### src/rtl/apb_bridge_arbiter.sv
// Two-requester APB master: round-robin arbitration, UART/GPIO decode,
// SETUP/ACCESS sequencing with a PREADY timeout, per-requester completion.
module apb_bridge_arbiter #(
   parameter int TIMEOUT      = 16,
   parameter int GPIO_SEL_BIT = 12
) (
   input  logic        clk,
   input  logic        rst,
   input  logic        req0,
   input  logic        req0_wr,
   input  logic [31:0] req0_addr,
   input  logic [31:0] req0_wdata,
   input  logic [3:0]  req0_strb,
   output logic        req0_done,
   output logic        req0_err,
   output logic [31:0] req0_rdata,
   input  logic        req1,
   input  logic        req1_wr,
   input  logic [31:0] req1_addr,
   input  logic [31:0] req1_wdata,
   input  logic [3:0]  req1_strb,
   output logic        req1_done,
   output logic        req1_err,
   output logic [31:0] req1_rdata,
   output logic [31:0] padd,
   output logic [31:0] pdata,
   output logic [3:0]  PSTRB,
   output logic        pwr,
   output logic        pen,
   output logic        psel_uart,
   output logic        psel_gpio,
   input  logic [31:0] prdata_uart,
   input  logic [31:0] prdata_gpio,
   input  logic        PREADY_uart,
   input  logic        PREADY_gpio
);

   typedef enum logic [1:0] {IDLE, SETUP, ACCESS, RESP} state_t;

   state_t      state;
   state_t      next_state;
   logic        grant;
   logic        last_grant;
   logic        sel_gpio;
   logic        err_q;
   logic [7:0]  cnt;
   logic [31:0] rdata0;
   logic [31:0] rdata1;

   logic        any_req;
   logic        win;
   logic        cur_wr;
   logic [31:0] cur_addr;
   logic [31:0] cur_wdata;
   logic [3:0]  cur_strb;
   logic        dec_err;
   logic        ready;
   logic        timeout_hit;

   // With both requesters asserted the one that did not win last time goes next.
   assign any_req     = req0 | req1;
   assign win         = (req0 && req1) ? ~last_grant : req1;
   assign cur_wr      = win ? req1_wr    : req0_wr;
   assign cur_addr    = win ? req1_addr  : req0_addr;
   assign cur_wdata   = win ? req1_wdata : req0_wdata;
   assign cur_strb    = win ? req1_strb  : req0_strb;
   assign dec_err     = |cur_addr[31:13];
   assign ready       = sel_gpio ? PREADY_gpio : PREADY_uart;
   assign timeout_hit = (cnt == 8'(TIMEOUT - 1));
   assign req0_rdata  = rdata0;
   assign req1_rdata  = rdata1;

   always_ff @(posedge clk or negedge rst) begin
      if (!rst) begin
         state <= IDLE;
      end else begin
         state <= next_state;
      end
   end

   always_comb begin
      next_state = state;
      case (state)
         IDLE:    if (any_req) next_state = dec_err ? RESP : SETUP;
         SETUP:   next_state = ACCESS;
         ACCESS:  if (ready || timeout_hit) next_state = RESP;
         RESP:    next_state = IDLE;
         default: next_state = IDLE;
      endcase
   end

   always_comb begin
      psel_uart = 1'b0;
      psel_gpio = 1'b0;
      pen       = 1'b0;
      req0_done = 1'b0;
      req1_done = 1'b0;
      if (state == SETUP || state == ACCESS) begin
         psel_uart = ~sel_gpio;
         psel_gpio = sel_gpio;
      end
      if (state == ACCESS) pen = 1'b1;
      if (state == RESP) begin
         req0_done = ~grant;
         req1_done = grant;
      end
      req0_err = req0_done & err_q;
      req1_err = req1_done & err_q;
   end

   // Bus fields are loaded only on a decodable grant, so a decode error
   // leaves the previous transfer's values on padd/pdata/PSTRB/pwr.
   always_ff @(posedge clk or negedge rst) begin
      if (!rst) begin
         grant      <= 1'b0;
         last_grant <= 1'b1;
         sel_gpio   <= 1'b0;
         err_q      <= 1'b0;
         cnt        <= 8'd0;
         padd       <= 32'd0;
         pdata      <= 32'd0;
         PSTRB      <= 4'd0;
         pwr        <= 1'b0;
         rdata0     <= 32'd0;
         rdata1     <= 32'd0;
      end else begin
         case (state)
            IDLE: begin
               if (any_req) begin
                  grant      <= win;
                  last_grant <= win;
                  err_q      <= dec_err;
                  if (!dec_err) begin
                     sel_gpio <= cur_addr[GPIO_SEL_BIT];
                     padd     <= {20'd0, cur_addr[11:0]};
                     pdata    <= cur_wdata;
                     PSTRB    <= cur_wr ? cur_strb : 4'd0;
                     pwr      <= cur_wr;
                  end
               end
            end
            SETUP: cnt <= 8'd0;
            ACCESS: begin
               if (ready) begin
                  err_q <= 1'b0;
                  if (!pwr) begin
                     if (grant) rdata1 <= sel_gpio ? prdata_gpio : prdata_uart;
                     else       rdata0 <= sel_gpio ? prdata_gpio : prdata_uart;
                  end
               end else if (timeout_hit) begin
                  err_q <= 1'b1;
               end else begin
                  cnt <= cnt + 8'd1;
               end
            end
            default: ;
         endcase
      end
   end

endmodule

### config.mk
export PLATFORM = asap7
export DESIGN_NAME = apb_bridge_arbiter
export DESIGN_NICKNAME = d
export VERILOG_FILES = /design/src/rtl/apb_bridge_arbiter.sv
export SDC_FILE = /design/constraint.sdc
export NUM_CORES = 1
export LEC_CHECK = 0
export ABC_AREA = 1
export CAP_MARGIN = 0
export CORE_MARGIN = 1
export CORE_UTILIZATION = 60
export CORNER = WC
export DETAILED_ROUTE_END_ITERATION = 16
export DONT_BUFFER_PORTS = 1
export GPL_TIMING_DRIVEN = 0
export PLACE_DENSITY = 0.86
export SYNTH_ARGS = -nofsm -noshare
export SYNTH_HDL_FRONTEND = slang
export SYNTH_SLANG_ARGS = --single-unit
### constraint.sdc
# times in ps, capacitances in fF
create_clock -name clk -period 575 [get_ports clk]
set_input_delay 28.75 -clock clk [delete_from_list [all_inputs] [get_ports clk]]
set_output_delay 28.75 -clock clk [all_outputs]
set_load 0.5 [all_outputs]
## Yosys cells after proc, flatten, opt, wreduce, memory -nomap -nowiden

Cells that the tools add are included.

- Bits of input ports: 208
- Flip-flop bits (word level): 127
- Output and inout bits: 140
- Logic and storage cells: 68

- Bitwise logic cells: 8
- Muxes and demuxes: 24
- Reductions and logical operators: 14
- Eq/ne operators: 9
- Add/sub/neg operators: 1

Operators with widths:

| operator | number |
|---|---|
| $mux W32 | 3 |
| $reduce_or A19 Y1 | 1 |
| $mux W8 | 2 |
| $pmux W8 S2 | 1 |
| $mux W1 | 11 |
| $reduce_and A3 Y1 | 3 |
| $add A8 B1 Y8 const B | 1 |
| $eq A8 B4 Y1 const B | 1 |
| $mux W4 | 2 |
| $ne A2 B2 Y1 const B | 4 |
| $pmux W2 S4 | 1 |
| $reduce_and A4 Y1 | 2 |
| $mux W2 | 3 |
| $not A1 Y1 | 5 |
| $eq A2 B2 Y1 const B | 2 |
| $reduce_and A2 Y1 | 2 |
| $reduce_bool A2 Y1 | 2 |
| $ne A3 B3 Y1 const B | 1 |
| $and A1 B1 Y1 | 2 |
| $eq A2 B1 Y1 const B | 1 |
| $logic_not A2 Y1 | 1 |
| $logic_or A1 B1 Y1 | 2 |
| $pmux W1 S2 | 1 |
| $logic_and A1 B1 Y1 | 1 |
| $or A1 B1 Y1 | 1 |

## Logic depth before layout (Yosys ltp)

Gate-level depths: netlist (run 1).

- Depth in word-level cells: 7
- Mapped depth: 9
- Depth with buffers taken out: 8

## Worst setup path after synthesis (run 1)

OpenSTA, ideal clock, no wires.

- Kind: register to register
- Start: register state[0]
- End: register rdata1[1], in the netlist req1_rdata[1]
- Arrival: 408.9 ps
- Path buffers: 1
- Cell stages (with the launch flop): 8
- Path slack: 132.1 ps
- Data required time: 541.0 ps
- Setup time: 34.0 ps
- Cells stage by stage: DFFASRHQNx1 -> INVx4 -> NOR2x2 -> INVx3 -> OR4x2 -> NOR2x2 -> BUFx6f -> OA21x2

- Longest elaborated chain between the ends: 2

RTL lines:

| what | line | RTL |
|---|---|---|
| start: declaration | 40 | `state_t state;` |
| start signal: assignment | 77 | `state <= next_state;` |
| $eq A2 B2 Y1 | 127 | `case (state)` |
| $reduce_and A4 Y1 (no line) | -- |  |
| end signal: assignment | 147 | `if (grant) rdata1 <= sel_gpio ? prdata_gpio : prdata_uart;` |
| end: declaration | 48 | `logic [31:0] rdata1;` |

No other way between the ends.
A chain may end at the register's enable or synchronous reset.

## Final worst setup path (run 1)

- Start: register state[1]
- End: register pdata[13]

- Longest elaborated chain between the ends: 2

RTL lines:

| what | line | RTL |
|---|---|---|
| $logic_not A2 Y1 | 127 |  |
| $reduce_and A3 Y1 (no line) | -- |  |
| end signal: assignment | 136 | `pdata <= cur_wdata;` |
| end: declaration | 26 | `output logic [31:0] pdata,` |

No other way between the ends.

==> impl_metrics.py, run 1 <==
metrics = {
    "sta": {
        "setup_viol": 0,
        "timing.final.max_slew_violations": 69,
        "fin_crit_sh_pct": 89.97,
        "tightest_slew_ps": 387.1,
        "finalHoldViolCount": 0,
        "relSlewSlack_pct": -20.96,
        "setup_ws_ps": 57.69,
        "rsz0062_at_grt": "no",
        "finClkSkew_ps": 8.146,
        "fmax_ghz": 1.933,
        "min_period_ps": 517.3,
        "finalSetupTns_ps": 0,
    },
    "route": {
        "drt_iter0_markers": 169,
        "drc": 0,
        "wl_m3_mm": 1.597,
        "num_vias": 9425,
        "postRouteAntennaNets": 0,
        "drtPass1Iterations": 4,
        "m2_length_um": 833,
        "wire_per_inst_um": 2.172,
        "viasPerCell": 6.573,
        "routed_wirelength_mm": 3.115,
        "wl_m4_um": 479,
    },
    "clock_tree": {
        "tritoncts": "done",
        "cts-root-buf": "BUFx4",
        "clockBufferDepth": 2,
        "cts.sinks": 127,
        "cts_setup_buffers": 0,
        "clk_pin_slew_worst_paths_ps": 24,
        "htree_num_levels": 4,
        "cts_hold_buf": 221,
        "clk_latency_ps": 121,
        "numCtsBuffers": 17,
    },
    "synthesis": {
        "syn_inst": 828,
        "syn_area_um2": 109.2,
        "synth_comb_area_leader": "simple AND/OR/NAND/NOR gates",
        "synth_area_leaders": "DFFASRHQNx1, NAND2x1, AND2x2",
        "synth_xor_area_share_pct": 0,
        "synth_top_cell_by_area": "DFFASRHQNx1",
        "yosysUniqueCellTypes": 24,
        "ys_async_sr_fraction_pct": 100.0,
        "synth_compound_area_share_pct": 22.27,
        "syn_area_per_cell_um2": 0.1319,
        "synth-simple-area-share_pct": 22.36,
        "yosysTopAreaCellShare_pct": 44.08,
        "yosys_warnings": 1,
        "synthAdderAreaFrac_pct": 0,
        "synth.ff_latch_count": 127,
        "ys_seq_area_share_pct": 44.08,
        "yosysMostFrequentCell": "INVx1",
        "ys_top_cells_by_count": "INVx1, NAND2x1, DFFASRHQNx1",
        "yosys_most_used_dff": "DFFASRHQNx1",
    },
    "place": {
        "place_ws_ps": 96.20,
        "io_buffers": 0,
        "dp_hpwl_mm": 1.923,
        "gp_congestion": 0.5765,
    },
    "floorplanning": {
        "core_region_area_um2": 177.9,
        "dieWidth_um": 15.49,
        "dieArea_um2": 240.0,
        "num_io_pins": 348,
        "start_util_pct": 61.40,
        "row_count": 49,
        "die_h_um": 15.49,
    },
    "global_routing": {
        "grt_usage_pct": 13.92,
        "grt_pass1_wl_mm": 4.296,
        "grt_max_degree": 127,
        "grt_pass1_vias": 8468,
        "gr-total-overflow": 0,
    },
    "critical_path": {
        "cp-end-kind": "flip-flop",
        "worstPathRequired_ps": 659,
        "rr_worst_depth": 9,
        "crit_path_start": "state[1]",
        "crit_type": "flip-flop to flip-flop",
        "r2r-start": "state[1]",
        "r2r_slack_ps": 58,
        "crit_arrival_ps": 601,
        "r2r_end": "pdata[13]",
        "endpoint": "pdata[13]",
        "crit_fanout": 10,
        "start_kind": "flip-flop",
    },
    "final_layout": {
        "drive_gt1_share_pct": 44.24,
        "nFillCells": 639,
        "seq_area_um2": 48.14,
        "utilization_pct": 83.03,
        "diodes": 0,
        "fin_nets": 1531,
        "syn2layout_area_growth_pct": 35.24,
        "multi_input_area_um2": 48.74,
    },
    "pwr": {
        "power_frac_seq_pct": 33.5,
        "vdd_ir_drop_max_mv": 1.810,
        "p_switching_mw": 0.1792,
        "power_frac_comb_pct": 29.4,
        "clockPowerShare_pct": 37.1,
        "p_leak_nw": 1719,
        "p_sw_share_pct": 33.07,
        "p_per_area_nw_per_um2": 3668,
        "power.internal_mw": 0.3610,
    },
    "worst_hold_path": {
        "hold_path_class": "input port to flip-flop",
    },
    "job": {
        "cap_violations": 0,
    },
    "status": {
        "violations": "slew limit",
        "run_status": "finished, violations left",
    },
}
registers in the layout, indices dropped and copies added, names as in the netlist, 2 cells and up:
register / cells
req0_rdata: 32
cnt: 8
PSTRB: 4
req1_rdata: 32
state: 2
pdata: 32
padd: 12
cells in the final DEF (no fill, tap or decap), types with 6 or more instances in the layout:
cell,instances
NAND2x1,129
OAI21x1,59
AO21x1,55
AOI21x1,47
TIEHIx1,127
OA21x2,70
BUFx10,17
DFFASRHQNx1,127
AND2x2,88
BUFx12f,6
BUFx2,375
INVx1,131
NOR2x1,38
BUFx6f,7
TIELOx1,20
INVx3,7
metal layers:
metal	track usage (%)	vias up
M1	-	3385
M2	27.19	4826
M3	28.98	969
M4	6.510	243
M5	5.702	2
M6	0	0
M7	0	-
area by class of cell:
class | instances | area share (%)
buffer | 62 | 4.244
clock buffer | 20 | 2.517
clock inverter | 12 | 0.8390
inverter | 134 | 4.047
multi-input combinational | 503 | 33.00
sequential | 127 | 32.59
tap | 98 | 1.935
tie | 147 | 4.353
timing repair buffer | 331 | 16.47
worst min path at each step:
stage / startpoint / endpoint / slack (ps) / cells after the start
after global placement: rst / last_grant / 2 / 0
after global routing: req0_addr[12] / sel_gpio / 3 / 5
after detailed placement: rst / last_grant / 5 / 0
after CTS: req1_wdata[27] / pdata[27] / -57 / 3
final: req0_addr[12] / sel_gpio / 7 / 5
after floorplan: rst / last_grant / -14 / 0
kinds of logic after synthesis:
| group | after synthesis |
|---|---|
| AND/OR/NAND/NOR | 272 |
| AO/OA/AOI/OAI | 231 |
| buffers and inverters | 196 |
| other | 2 |
| flip-flops | 127 |
power groups by stage:
stage,logic (mW),clock network [mW],registers [mW]
2_1_floorplan,0.104,0,0.184
3_3_place_gp,0.114,0,0.185
3_5_place_dp,0.115,0,0.185
4_1_cts,0.139,0.200,0.182
5_1_grt,0.166,0.208,0.182
6_report,0.159,0.201,0.182
worst max-delay path, cell delays in order (launching register included):
cell	delay, ps
DFFASRHQNx1	124
NAND2x1	40
AO21x1	40
BUFx2	46
AOI21x1	31
BUFx2	59
BUFx3	64
NAND2x1	23
BUFx2	36
OAI21x1	12
through the flow:
| stage | cell area [um^2] | power, mW | cells | hold WS (ps) |
|---|---|---|---|---|
| CTS | 139.7 | 0.5209 | 1324 | -57.45 |
| finish | 147.7 | 0.5419 | 1434 | 7.328 |
| global route | 147.7 | 0.5563 | 1434 | 3.101 |
| global placement | 118.4 | 0.2990 | 1071 | 2.262 |
| floorplan | 115.6 | 0.2882 | 973 | -14.09 |
| detailed placement | 118.4 | 0.3001 | 1071 | 5.210 |
(Power assumes the default switching activity.)
==> inputs of run 2 (changes only) <==
- ABC_AREA: 1 -> not set
==> run 2 against run 1 <==
Effect of this change:
- the flow now finishes without violations
- wire length up 13%
- cell count is 0.42% higher
- critical endpoint is now req0_rdata[14]
- hold slack worse by 1.4 ps
- sequential share of layout area decreased by 0.16 points
- clock skew fell by 0.69 ps
- global-route usage is 1.3 points higher
- critical path type unchanged
- via count is 9.2% higher
- die area shrank 2.1%
==> impl_metrics.py, run 2 <==
metrics = {
    "status": {
        "run_status": "complete, no violations",
    },
    "sta": {
        "rsz0062_at_grt": "no",
        "timing.final.max_slew_violations": 0,
        "relSlewSlack_pct": 12.10,
        "finalHoldViolCount": 0,
        "setup_viol": 0,
        "fmax_ghz": 1.867,
        "min_period_ps": 535.5,
        "finalSetupTns_ps": 0,
        "fin_crit_sh_pct": 93.13,
        "tightest_slew_ps": 281.3,
        "finClkSkew_ps": 7.457,
        "hold_slack_ps": 5.953,
    },
    "place": {
        "io_buffers": 0,
        "dp.cells": 1040,
        "dp_hpwl_mm": 2.000,
        "gp_congestion": 0.5931,
    },
    "synthesis": {
        "yosys_warnings": 1,
        "syn_inst": 797,
        "synth_area_leaders": "DFFASRHQNx1, OA21x2, OR2x2",
        "syn_area_per_cell_um2": 0.1337,
        "ys_async_sr_fraction_pct": 100.0,
        "synth.ff_latch_count": 127,
        "ys_top_cells_by_count": "DFFASRHQNx1, INVx1, OA21x2",
        "yosysTopAreaCellShare_pct": 45.17,
        "yosys_most_used_dff": "DFFASRHQNx1",
        "yosysUniqueCellTypes": 30,
        "yosysMostFrequentCell": "DFFASRHQNx1",
        "synth_top_cell_by_area": "DFFASRHQNx1",
        "syn_area_um2": 106.6,
        "ys_seq_area_share_pct": 45.17,
    },
    "route": {
        "viasPerCell": 7.149,
        "wl_m4_um": 655,
        "postRouteAntennaNets": 0,
        "drc": 0,
        "wire_per_inst_um": 2.440,
        "drt_iter0_markers": 321,
        "routed_wirelength_mm": 3.514,
        "m2_length_um": 864,
        "wl_m3_mm": 1.739,
        "num_vias": 10300,
        "drtPass1Iterations": 4,
    },
    "final_layout": {
        "mostFrequentLayoutCell": "BUFx2",
        "nFillCells": 585,
        "most-common-layout-cells": "BUFx2, DFFASRHQNx1, TIEHIx1, INVx1, OA21x2",
        "drive_gt1_share_pct": 55.37,
        "syn2layout_area_growth_pct": 39.26,
        "seq_area_um2": 48.14,
        "multi_input_area_um2": 46.93,
        "final_cells": 1440,
        "diodes": 0,
        "fin_nets": 1537,
    },
    "floorplanning": {
        "die_h_um": 15.33,
        "dieArea_um2": 234.9,
        "row_count": 49,
        "start_util_pct": 60.64,
        "dieWidth_um": 15.33,
        "num_io_pins": 348,
        "core_region_area_um2": 175.7,
    },
    "critical_path": {
        "crit_type": "flip-flop to flip-flop",
        "start_kind": "flip-flop",
        "r2r-start": "sel_gpio",
        "r2r_slack_ps": 40,
        "crit_arrival_ps": 624,
        "rr_worst_depth": 9,
        "r2r_end": "req0_rdata[14]",
        "cp-end-kind": "flip-flop",
        "crit_fanout": 10,
        "worstPathRequired_ps": 663,
    },
    "global_routing": {
        "gr-total-overflow": 0,
        "grt_max_degree": 127,
        "grt_pass1_vias": 8752,
        "grt_pass1_wl_mm": 4.445,
        "grt_usage_pct": 15.18,
    },
    "clock_tree": {
        "htree_num_levels": 4,
        "cts-root-buf": "BUFx4",
        "clk_latency_ps": 122,
        "numCtsBuffers": 17,
        "clockBufferDepth": 2,
        "tritoncts": "done",
        "clk_pin_slew_worst_paths_ps": 22,
        "cts.sinks": 127,
    },
    "pwr": {
        "p_per_area_nw_per_um2": 5657,
        "p_leak_nw": 1652,
        "vdd_ir_drop_max_mv": 2.363,
    },
    "worst_hold_path": {
        "min_path_cells": 4,
        "hold_start": "req0_addr[12]",
        "hold_path_class": "input port to flip-flop",
        "whs_endpoint": "sel_gpio",
    },
    "job": {
        "cap_violations": 0,
    },
}
==> run 2: cells by family (layout without fill, tap and decap cells) <==
family | Yosys count | count (layout) | share of synthesized area, %
buffers and inverters | 202 | 602 | 10.71
DFF | 127 | 127 | 45.17
other | 2 | 147 | 0.08208
xor gates and xnor gates | 2 | 2 | 0.3010
and+or+nand+nor | 237 | 237 | 20.04
AOI/OAI and AO/OA | 227 | 227 | 23.69
==> run 2: through the flow <==
stage          setup WS, ps  utilization [%]  power [mW]  area, um^2
5_1_grt               26.82            84.45      0.8610       148.4
3_3_place_gp          6.247            65.88      0.5420       115.8
4_1_cts               18.33            78.22      0.8104       137.5
3_5_place_dp          5.488            65.88      0.5462       115.8
6_report              39.52            84.45      0.8396       148.4
2_1_floorplan         95.89                -      0.5121       112.9
==> run 2: final cells by class <==
cell class,count,area share [%]
Buffer,76,3.978
Clock buffer,20,2.662
Clock inverter,12,1.100
Inverter,126,3.723
Multi-Input combinational cell,466,31.62
Sequential cell,127,32.44
Tap cell,98,1.925
Tie cell,147,4.332
Timing Repair Buffer,368,18.22
==> run 2: power breakdown <==
group	switching [mW]	internal (mW)
clock network	0.0954	0.122
logic	0.153	0.177
registers	0.0421	0.249
==> run 2: worst max path at each step <==
stage	start	end	slack (ps)	depth (start not counted)
3_5_place_dp	sel_gpio	req1_rdata[8]	5	7
4_1_cts	sel_gpio	req1_rdata[4]	18	8
3_3_place_gp	sel_gpio	req1_rdata[4]	6	7
6_report	sel_gpio	req0_rdata[14]	40	9
5_1_grt	sel_gpio	req0_rdata[14]	27	8
2_1_floorplan	sel_gpio	req1_rdata[15]	96	7
==> run 2: critical path: stages (launching register included) <==
cell         delay (ps)
DFFASRHQNx1         113
BUFx3                46
AND2x2               34
AOI21x1              21
OR4x1                64
BUFx2                54
BUFx2                68
NAND2x1              34
OA21x2               38
BUFx2                26
==> run 2: repair_timing <==
action                     4_1_cts  5_1_grt
hold endpoints to repair       248       38
hold buffers                   218      147
setup endpoints to repair        2        1
setup buffers                    0        3
==> run 2: per-layer routing <==
metal	global-route usage, %	vias up	share of wire [%]
M3	31.32	1327	49
M2	29.08	5231	25
M5	6.192	3	7.2
M1	-	3509	-
M4	8.145	223	19
M6	0	2	0
M7	0	-	0.028
==> inputs of run 3 (changes only) <==
- GPL_TIMING_DRIVEN: 0 -> not set
- REMOVE_ABC_BUFFERS: not set -> 1
==> run 3 against run 2 <==
Effect of this change:
- total power is 1.9% lower
- non-clock buffer count fell by 62
- worst setup slack got worse by 20 ps
- flip-flop and latch count did not move
- hold slack worse by 0.73 ps
- combinational power down 6%
- wire length is 9.1% lower
- clock skew up 0.052 ps
- largest power group unchanged
==> impl_metrics.py, run 3 (same netlist as run 2, synthesis figures left out) <==
metrics = {
    "status": {
        "run_status": "complete, no violations",
    },
    "final_layout": {
        "design_area_um2": 143.4,
        "mostFrequentLayoutCell": "BUFx2",
        "most-common-layout-cells": "BUFx2, DFFASRHQNx1, TIEHIx1, INVx1, OA21x2",
        "multi_input_area_um2": 46.95,
        "seq_area_um2": 48.14,
        "drive_gt1_share_pct": 53.28,
        "syn2layout_area_growth_pct": 34.56,
        "final_cells": 1378,
        "diodes": 0,
        "nFillCells": 597,
        "fin_nets": 1475,
    },
    "global_routing": {
        "grt_pass1_vias": 8102,
        "gr-total-overflow": 0,
        "grt_usage_pct": 13.97,
        "grt_pass1_wl_mm": 4.119,
        "grt_max_degree": 127,
    },
    "sta": {
        "tightest_slew_ps": 267.8,
        "hold_slack_ps": 5.222,
        "setup_viol": 0,
        "setup_ws_ps": 19.66,
        "relSlewSlack_pct": 16.32,
        "timing.final.max_slew_violations": 0,
        "finClkSkew_ps": 7.509,
        "fmax_ghz": 1.801,
        "finalHoldViolCount": 0,
        "rsz0062_at_grt": "no",
        "fin_crit_sh_pct": 96.58,
        "min_period_ps": 555.3,
    },
    "pwr": {
        "power_frac_comb_pct": 37.9,
        "power.internal_mw": 0.5523,
        "power_frac_seq_pct": 35.9,
        "vdd_ir_drop_max_mv": 3.083,
        "p_leak_nw": 1533,
        "p_per_area_nw_per_um2": 5742,
        "clockPowerShare_pct": 26.2,
        "p_switching_mw": 0.2696,
        "p_sw_share_pct": 32.74,
    },
    "critical_path": {
        "crit_fanout": 29,
        "start_kind": "flip-flop",
        "crit_type": "flip-flop to flip-flop",
        "cp-end-kind": "flip-flop",
        "r2r_slack_ps": 20,
        "worstPathRequired_ps": 665,
        "crit_arrival_ps": 645,
    },
    "place": {
        "dp.cells": 976,
        "place_area_um2": 111.0,
        "gp_congestion": 0.5690,
        "io_buffers": 0,
        "place_ws_ps": 76.40,
        "dp_hpwl_mm": 1.737,
    },
    "clock_tree": {
        "numCtsBuffers": 17,
        "cts.sinks": 127,
        "clockBufferDepth": 2,
        "tritoncts": "done",
        "clk_pin_slew_worst_paths_ps": 21,
        "clk_latency_ps": 122,
        "htree_num_levels": 4,
        "cts-root-buf": "BUFx4",
    },
    "worst_hold_path": {
        "hold_path_class": "input port to flip-flop",
    },
    "route": {
        "wire_per_inst_um": 2.319,
        "viasPerCell": 7.082,
        "drc": 0,
        "drt_iter0_markers": 385,
        "num_vias": 9759,
        "routed_wirelength_mm": 3.195,
        "postRouteAntennaNets": 0,
        "drtPass1Iterations": 4,
    },
    "floorplanning": {
        "dieArea_um2": 234.9,
        "core_region_area_um2": 175.7,
        "start_util_pct": 60.64,
        "num_io_pins": 348,
        "dieWidth_um": 15.33,
        "row_count": 49,
        "die_h_um": 15.33,
    },
    "job": {
        "cap_violations": 0,
    },
}
## run 3: cell count changes in the layout (fill, tap and decap cells not counted), moves of 2 or more
cell    change
INVx4       -2
INVx6       -2
BUFx5       +2
BUFx2      -62
INVx3       +3
INVx5       -2
BUFx8       +2
BUFx6f      -4
BUFx3       +4
## run 3: worst max-delay path: stages (launching register included)
cell	delay, ps
DFFASRHQNx1	138
NAND2x1	54
AO21x2	89
BUFx3	89
AO221x1	55
BUFx2	31
OA21x2	31
BUFx2	27
## run 3: worst paths after layout
check	start	depth (start not counted)	to
setup / recovery	state[1]	7	padd[0]
hold / removal	PREADY_gpio	3	state[0]
setup reg to reg	state[1]	7	padd[0]
hold reg to reg	req0_rdata[21]	2	req0_rdata[21]
max in group asynchronous	rst	7	req0_rdata[8]
min in group asynchronous	rst	7	last_grant
## run 3: what timing repair did
item,CTS,global route
hold buffers,205,165
setup buffers,0,0
hold endpoints to repair,248,44
## run 3: layout make-up
type,count,area share (%)
Clock buffer,25,3.243
Clock inverter,7,0.3965
Inverter,126,3.853
Multi-Input combinational cell,466,32.74
Sequential cell,127,33.57
Tap cell,98,1.993
Tie cell,147,4.484
Timing Repair Buffer,382,19.72
## run 3: power by group through the flow
| stage | clock network, mW | logic, mW | registers (mW) |
|---|---|---|---|
| finish | 0.216 | 0.312 | 0.295 |
| global route | 0.224 | 0.326 | 0.298 |
| detailed placement | 0 | 0.238 | 0.295 |
| global placement | 0 | 0.236 | 0.294 |
| floorplan | 0 | 0.213 | 0.291 |
| CTS | 0.216 | 0.290 | 0.293 |
## run 3: routing by layer
metal	up-vias	wire [um]	global-route usage (%)
M3	1282	1545	27.90
M6	0	0	0
M1	3385	-	-
M7	-	0	0
M2	4859	793	28.04
M4	233	663	8.299
M5	0	193	4.733
## run 3: through the flow
step	setup TNS (ps)	utilization, %	power, mW
global route	0	81.60	0.8479
CTS	0	74.76	0.7984
floorplan	-33040	-	0.5037
finish	0	81.60	0.8234
detailed placement	0	63.17	0.5335
global placement	0	63.17	0.5296
